[src/rtl/piso_reg_if.sv]
// piso_reg_if: load/data handshake and serial outputs of the PISO serialiser
interface piso_reg_if #(parameter int WIDTH = 4);
  logic             load;
  logic [WIDTH-1:0] parallelIn;
  logic             ready;
  logic             serialOut;
  logic             busy;
  logic             done;
  modport master (output load, parallelIn, input ready, serialOut, busy, done);
  modport slave (input load, parallelIn, output ready, serialOut, busy, done);
endinterface

[src/rtl/piso_reg.sv]
// piso_reg: LSB-first parallel-in serial-out shifter; macro PISO_PARITY_EN appends an even parity bit
module piso_reg #(
  parameter int WIDTH = 4
) (
  input  logic       clk,
  input  logic       rst,
  piso_reg_if.slave  io
);
  localparam int CW = $clog2(WIDTH);
`ifdef PISO_PARITY_EN
  typedef enum logic [1:0] {IDLE, SHIFT, PARITY} state_t;
`else
  typedef enum logic {IDLE, SHIFT} state_t;
`endif
  state_t           state_q, state_d;
  logic [WIDTH-1:0] sreg_q, sreg_d;
  logic [CW-1:0]    cnt_q, cnt_d;
  logic             done_q, done_d;
  logic             last_data, last, accept;
`ifdef PISO_PARITY_EN
  logic             par_q, par_d;
`endif
  assign io.ready     = (state_q == IDLE) || last;
  assign io.serialOut = sreg_q[0];
  assign io.busy      = state_q != IDLE;
  assign io.done      = done_q;
  assign accept       = io.load && io.ready;
  // final bit period of a frame: the parity bit when enabled, else data bit WIDTH-1
  always_comb begin
    last_data = (state_q == SHIFT) && (cnt_q == CW'(WIDTH - 1));
`ifdef PISO_PARITY_EN
    last = state_q == PARITY;
`else
    last = last_data;
`endif
  end
  // next state: accept restarts the frame (even in the last bit), otherwise shift or drop to idle
  always_comb begin
    state_d = state_q;
    sreg_d  = sreg_q;
    cnt_d   = cnt_q;
    done_d  = last;
`ifdef PISO_PARITY_EN
    par_d   = par_q;
`endif
    if (accept) begin
      state_d = SHIFT;
      sreg_d  = io.parallelIn;
      cnt_d   = '0;
`ifdef PISO_PARITY_EN
      par_d   = ^io.parallelIn;
`endif
    end else if (last) begin
      state_d = IDLE;
      sreg_d  = '0;
      cnt_d   = '0;
`ifdef PISO_PARITY_EN
    end else if (last_data) begin
      state_d = PARITY;
      sreg_d  = WIDTH'(par_q);
`endif
    end else if (state_q == SHIFT) begin
      sreg_d = sreg_q >> 1;
      cnt_d  = cnt_q + CW'(1);
    end
  end
  // state registers with synchronous active-low reset taking priority over everything
  always_ff @(posedge clk) begin
    if (!rst) begin
      state_q <= IDLE;
      sreg_q  <= '0;
      cnt_q   <= '0;
      done_q  <= 1'b0;
`ifdef PISO_PARITY_EN
      par_q   <= 1'b0;
`endif
    end else begin
      state_q <= state_d;
      sreg_q  <= sreg_d;
      cnt_q   <= cnt_d;
      done_q  <= done_d;
`ifdef PISO_PARITY_EN
      par_q   <= par_d;
`endif
    end
  end
endmodule
[src/flat_wrapper.sv]
// flat-port wrapper written by rule: the top's interface ports become plain ports
module piso_reg_flat 
#(
  parameter int WIDTH = 4
)
  (clk, rst, io_load, io_parallelIn, io_ready, io_serialOut, io_busy, io_done);
  piso_reg_if #(.WIDTH(WIDTH)) io_i ();
  input  logic clk;
  input  logic rst;
  input wire logic [$bits(io_i.load)-1:0] io_load;
  input wire logic [$bits(io_i.parallelIn)-1:0] io_parallelIn;
  output wire logic [$bits(io_i.ready)-1:0] io_ready;
  output wire logic [$bits(io_i.serialOut)-1:0] io_serialOut;
  output wire logic [$bits(io_i.busy)-1:0] io_busy;
  output wire logic [$bits(io_i.done)-1:0] io_done;
  assign io_i.load = io_load;
  assign io_i.parallelIn = io_parallelIn;
  assign io_ready = io_i.ready;
  assign io_serialOut = io_i.serialOut;
  assign io_busy = io_i.busy;
  assign io_done = io_i.done;
  piso_reg #(.WIDTH(WIDTH)) u_core (.clk(clk), .rst(rst), .io(io_i));
endmodule
[config.mk]
export PLATFORM = ihp-sg13g2
export DESIGN_NAME = piso_reg_flat
export DESIGN_NICKNAME = d
export VERILOG_FILES = /design/src/rtl/piso_reg_if.sv /design/src/rtl/piso_reg.sv /design/src/flat_wrapper.sv
export SDC_FILE = /design/constraint.sdc
export NUM_CORES = 1
export LEC_CHECK = 0
export BUFFER_PORTS_ARGS = -buffer_cell sg13g2_buf_2
export CAP_MARGIN = 20
export CELL_PAD_IN_SITES_DETAIL_PLACEMENT = 0
export CELL_PAD_IN_SITES_GLOBAL_PLACEMENT = 1
export CORE_AREA = 18 18 81 84
export DETAILED_ROUTE_END_ITERATION = 7
export DIE_AREA = 0 0 99 102
export PLACE_DENSITY_LB_ADDON = 0.1
export SETUP_SLACK_MARGIN = 0.05
export SLEW_MARGIN = 20
export SYNTH_ARGS = -nofsm -noshare
export SYNTH_HDL_FRONTEND = slang
export SYNTH_SLANG_ARGS = --single-unit
[constraint.sdc]
create_clock -name clk -period 0.8 [get_ports clk]
set_clock_uncertainty 0.2 [all_clocks]
set_input_delay 0.08 -clock clk [delete_from_list [all_inputs] [get_ports clk]]
set_output_delay 0.08 -clock clk [all_outputs]
set_load 0.02 [all_outputs]
==> results.md, run 1 <==
- Status: finished, violations left
- Failing checks: negative hold slack, negative setup slack
- Total power: 0.933 mW
- CP Data Arrival Time: 760 ps
- Pre-CTS setup slack: -46.1 ps
- Worst-skew pair later-pin latency: 160 ps
- Ant. Diodes: 0
- Starting Density: 17.8%
- Most frequent cells in the layout: 14 x buf_2, 9 x buf_8, 8 x tiehi
- CTS max path bufs: 2
- Share of cells above drive strength 1: 49.4%
- Mux share of post-synthesis cell area: 2.79%
- Drt via density: 4.86
- Power density cells: 742 nW/µm²
- Cell variety after synth: 16
- HP Class: input port to register
- Max FO, Critical Path: 3
- Clock transition at path regs: 60 ps
- Routed wl Metal4: 2 µm
- Final instance area: 1260 µm²
- Worst-Margin Slew: 151 ps
- CTS H-Tree Depth: 1
- DRC marker count from the first detailed-route iteration: 27
- Hold path depth: 3
- TNS Setup: -766 ps
- CP startpoint kind: register
- Syn-to-layout area delta: 75.9%
- Commonest non-fill, non-tap cell in the layout: buf_2
- Peak supply drop: 0.00368 V
- Grt ovf: 0
- Final Critical Period: 905 ps
- Metal3 WL: 776 µm
- Fraction of the mapped netlist area in simple logic gates: 20.3%
- Multi-input gate area: 336 µm²
- Slowest CP cell: dfrbpq_2
- Final Worst Setup Slack: -105 ps
- Largest cells by area after synthesis: dfrbpq_1 55%, a21oi_1 7.6%, a22oi_1 6.1%
- Synth area leader: dfrbpq_1
- Mean area per synthesized cell: 16.6 µm²
- I/O pins: 11
- Vias in the first global route: 419
- Worst EP required: 650 ps
- Well tap count: 0
- First-pass GRT wire length: 2630 µm
- Layout Cells excl Fill: 81
- Rel. slew slack: 94.0%
- Input/output buffers: 10
- Worst Reg-to-Reg Cells: 4
- Routed Metal2 length: 913 µm
- Detailed Place HPWL: 1240 µm
- DRC errors left: 0
- Register area share after synthesis: 54.8%
- Max Cap Viol: 0
- Final setup violation count: 10
- Final WL: 1690 µm
- Placer Congestion: 0.472
- Tcrit/Tclk final: 113%
- GRT Total Usage: 2.61%
- Crit-path max cell delay: 220 ps
- Root buffer cell: buf_2
- Crit. End Element: register
- Largest net degree at the start of global routing: 8
- CTS tree: done
- Synth warn: 1
- Crit path buf inv count: 1
- WHS: -114 ps
- Synth top area share: 54.8%
- Cells after synthesis: 43
- DR vias: 394
- DR pass1 iterations: 4
- Filler instances: 289
- Die footprint: 10100 µm²
- Max Slew Vio Count: 0
- Final #Nets: 89
- DR top layer: Metal4
- Initial antenna violation count: 0
- Post-synthesis cell area: 715 µm²
- Wire per inst: 20.9 µm
- Largest family of logic cells by synthesized area: simple AND/OR/NAND/NOR gates
- Final hold vios: 4
- Die Span Y: 102 µm
- Placed Cells: 70
- Yosys reg bits: 8
- Max-fanout violation count: 0
- Final Core Density: 31.4%
- Clk sinks: 8
- RSZ-0062 raised after global routing: true
- Post-DP Area: 947 µm²
- FP Rows: 17
- Area of the core: 4010 µm²
- Family with the most delay on the worst path: flip-flops
- Max Fclk: 1110 MHz
- Post-synthesis compound-gate area fraction: 18.8%
- Antenna Nets Post-Route: 0
- Number of CTS-inserted buffers: 3
- CP Class: register to register
- Critical Path Stages: 4
- Pleak: 177 nW
- Post-synthesis xor/xnor area fraction: 0%
- Cell chain of the critical path: buf_2, or2_2, o21ai_1, a21oi_1
- Die X: 99 µm
- Register Area: 399 µm²
final timing paths:
path / slack, ps / from / to
max: -100 / u_core.io.busy / u_core.sreg_q[2]
min: -110 / rst / u_core.sreg_q[0]
max reg2reg: -100 / u_core.io.busy / u_core.sreg_q[2]
min reg2reg: 120 / u_core.sreg_q[2] / u_core.sreg_q[1]
worst register-to-register path, delay by kind of cell, from the launching register on:
family | cells | stage delay (ps)
flops | 1 | 220
compound gates | 2 | 140
simple gates | 1 | 140
buf+inv | 1 | 90
per-layer routing:
| layer | global-route usage [%] | vias to the layer above |
|---|---|---|
| Metal2 | 6.16 | 165 |
| Metal5 | 0 | - |
| Metal1 | - | 227 |
| Metal3 | 4.42 | 2 |
| Metal4 | 0 | 0 |
cell families after synthesis:
| kind of cell | after synthesis |
|---|---|
| compound gates | 14 |
| buf+inv | 3 |
| flops | 8 |
| mux | 1 |
| other cells | 1 |
| simple gates | 16 |
cell type report:
| class | count | area share [%] |
|---|---|---|
| clock buffer | 4 | 2.74 |
| tie | 8 | 4.62 |
| inverter | 3 | 2.31 |
| timing repair buffer | 27 | 31.9 |
| sequential | 8 | 31.7 |
| multi-input combinational | 31 | 26.7 |
power by group:
group	total, mW	switching [mW]	internal (mW)
combinational	0.166	0.0653	0.101
clock	0.189	0.101	0.0884
sequential	0.578	0.0109	0.567
total	0.933	0.177	0.756
sequential cells by signal (all words and copies together) (netlist names):
| signal | flops |
|---|---|
| u_core.sreg_q | 4 |
| u_core.cnt_q | 2 |
| u_core.io.busy | 1 |
| u_core.io.done | 1 |
repair_timing:
action,4_1_cts,5_1_grt
resized for setup,10,18
setup buffers,5,2
hold endpoints to repair,7,4
setup endpoints to repair,11,12
gates cloned,0,0
pin swaps,9,5
synth_stat cells, drive strengths merged:
library cell / count
tiehi: 1
nand3: 3
nor2b: 1
a22oi: 4
inv: 3
nand2: 2
and3: 1
nor3: 1
or2: 1
nand3b: 1
nor2: 3
o21ai: 4
nand2b: 3
a21oi: 6
dfrbpq: 8
mux2: 1
(Power assumes the default switching activity.)
==> inputs of run 2 (changes only) <==
--- a/config.mk
+++ b/config.mk
@@ -13,7 +13,6 @@
 export DETAILED_ROUTE_END_ITERATION = 7
 export DIE_AREA = 0 0 99 102
 export PLACE_DENSITY_LB_ADDON = 0.1
-export SETUP_SLACK_MARGIN = 0.05
 export SLEW_MARGIN = 20
 export SYNTH_ARGS = -nofsm -noshare
 export SYNTH_HDL_FRONTEND = slang
==> run 2 against run 1 <==
Critical endpoint unchanged; sequential power is essentially flat; setup slack gained 55 ps; via count shrank 5.8%; highest routed layer unchanged; critical path type unchanged; die area is the same; the run still ends with negative hold slack, negative setup slack unresolved; non-clock buffer count shrank 8.
==> results.md, run 2 (synthesized netlist as in run 1, its figures left out) <==
- Status: finished, violations left
- Failing checks: negative hold slack, negative setup slack
- Crit-path max cell delay: 200 ps
- DR vias: 371
- Cell Int Power: 0.707 mW
- Final Worst Setup Slack: -49.1 ps
- Crit path from: u_core.cnt_q[0]
- Reg-to-Reg Start: u_core.cnt_q[0]
- Die X: 99 µm
- Register-to-Register Setup Slack: -50 ps
- DRC errors left: 0
- CTS max path bufs: 2
- Wire per inst: 20.7 µm
- Crit. End Element: register
- Max reg flops: 4
- CP Data Arrival Time: 680 ps
- Register Area: 397 µm²
- Max Fclk: 1180 MHz
- RSZ-0062 raised after global routing: true
- Max Slew Vio Count: 0
- Clock transition at path regs: 50 ps
- Syn-to-layout area delta: 41.4%
- I/O pins: 11
- Sw frac: 17.1%
- Final hold vios: 8
- Worst-skew pair later-pin latency: 150 ps
- Area of the core: 4010 µm²
- Initial antenna violation count: 0
- WHS: -94.5 ps
- Final #Nets: 81
- Well tap count: 0
- Placer Congestion: 0.436
- Final instance area: 1010 µm²
- CTS H-Tree Depth: 1
- Pre-CTS setup slack: -68.7 ps
- Filler instances: 298
- FP Rows: 17
- Hold_sp: rst
- Vias in the first global route: 373
- Largest register by flop count: u_core.sreg_q
- Clk sinks: 8
- Pleak: 188 nW
- Cell chain of the critical path: and3_2, a22oi_1, a21oi_1
- Sequential share of power: 67.7%
- P_sw: 0.146 mW
- Ant. Diodes: 0
- Worst EP required: 630 ps
- Power density cells: 844 nW/µm²
- Drt via density: 5.08
- Share of cells above drive strength 1: 35.6%
- Largest net degree at the start of global routing: 8
- Input/output buffers: 10
- Peak supply drop: 0.00472 V
- Post-DP Area: 925 µm²
- Root buffer cell: buf_2
- Final setup violation count: 8
- Comb pwr share: 12.0%
- Most frequent cells in the layout: 14 x buf_2, 8 x tiehi, 7 x buf_1
- Antenna Nets Post-Route: 0
- Die Span Y: 102 µm
- Slowest CP cell: dfrbpq_2
- CTS tree: done
- Multi-input gate area: 314 µm²
- DR pass1 iterations: 4
- Max Cap Viol: 0
- Max-fanout violation count: 0
- Number of CTS-inserted buffers: 3
- Total power: 0.853 mW
- GRT Total Usage: 2.41%
- First-pass GRT wire length: 2450 µm
- Worst-Margin Slew: 110 ps
- Final WL: 1510 µm
- Rel. slew slack: 95.6%
- Die footprint: 10100 µm²
- CP Class: register to register
- Detailed Place HPWL: 1210 µm
- Tcrit/Tclk final: 106%
- Commonest non-fill, non-tap cell in the layout: buf_2
- Grt ovf: 0
- Max FO, Critical Path: 4
- DRC marker count from the first detailed-route iteration: 41
- HP Class: input port to register
- Biggest regs: u_core.sreg_q (4), u_core.cnt_q (2)
- Starting Density: 17.8%
- Clock power share: 20.3%
- Final Critical Period: 849 ps
- CP startpoint kind: register
## run 2: path summary, 6_finish.rpt
kind / to / cells past startpoint
worst max-delay path: u_core.sreg_q[2] / 3
worst min-delay path: u_core.sreg_q[2] / 3
worst max register to register: u_core.sreg_q[2] / 3
worst min register to register: u_core.sreg_q[2] / 2
## run 2: stage by stage
step | hold WS (ps) | std cells | utilization, % | TNS [ps]
3_5_place_dp | 65.0 | 67 | 23.1 | -224
3_3_place_gp | 60.5 | 67 | 23.1 | -214
5_1_grt | -115 | 73 | 25.2 | -717
2_1_floorplan | -32.9 | 50 | - | -78.8
4_1_cts | -104 | 72 | 25.0 | -349
6_report | -94.5 | 73 | 25.2 | -256
## run 2: power by group through the flow
stage | combinational, mW | clock (mW) | sequential (mW)
finish | 0.102 | 0.173 | 0.577
global route | 0.114 | 0.202 | 0.578
CTS | 0.100 | 0.182 | 0.577
detailed placement | 0.0863 | 0 | 0.584
global placement | 0.0872 | 0 | 0.585
floorplan | 0.0419 | 0 | 0.588
## run 2: timing repair
action	in CTS	in global routing
hold endpoints to repair	8	4
pin swaps	8	3
setup buffers	2	1
gates resized for setup	7	1
setup endpoints to repair	7	9
## run 2: cell type report
class / instances / share of cell area [%]
clock buffers: 4 / 3.41
inverters: 3 / 1.62
multi-input cells: 31 / 31.1
flip-flops and latches: 8 / 39.3
tie cells: 8 / 5.75
repair buffers: 19 / 18.9
## run 2: critical path, delay by kind of cell (launching register included)
kind | cells | cell delay [ps]
AOI/OAI and AO/OA | 2 | 170
DFF | 1 | 200
and+or+nand+nor | 1 | 170
## run 2: layer usage
layer,routed length (µm),share of wire (%),GRT usage [%],up-vias
Metal1,-,-,-,209
Metal2,968,64,6.30,160
Metal3,533,35,3.60,2
Metal4,6,0.40,0,0
Metal5,0,0,0,-
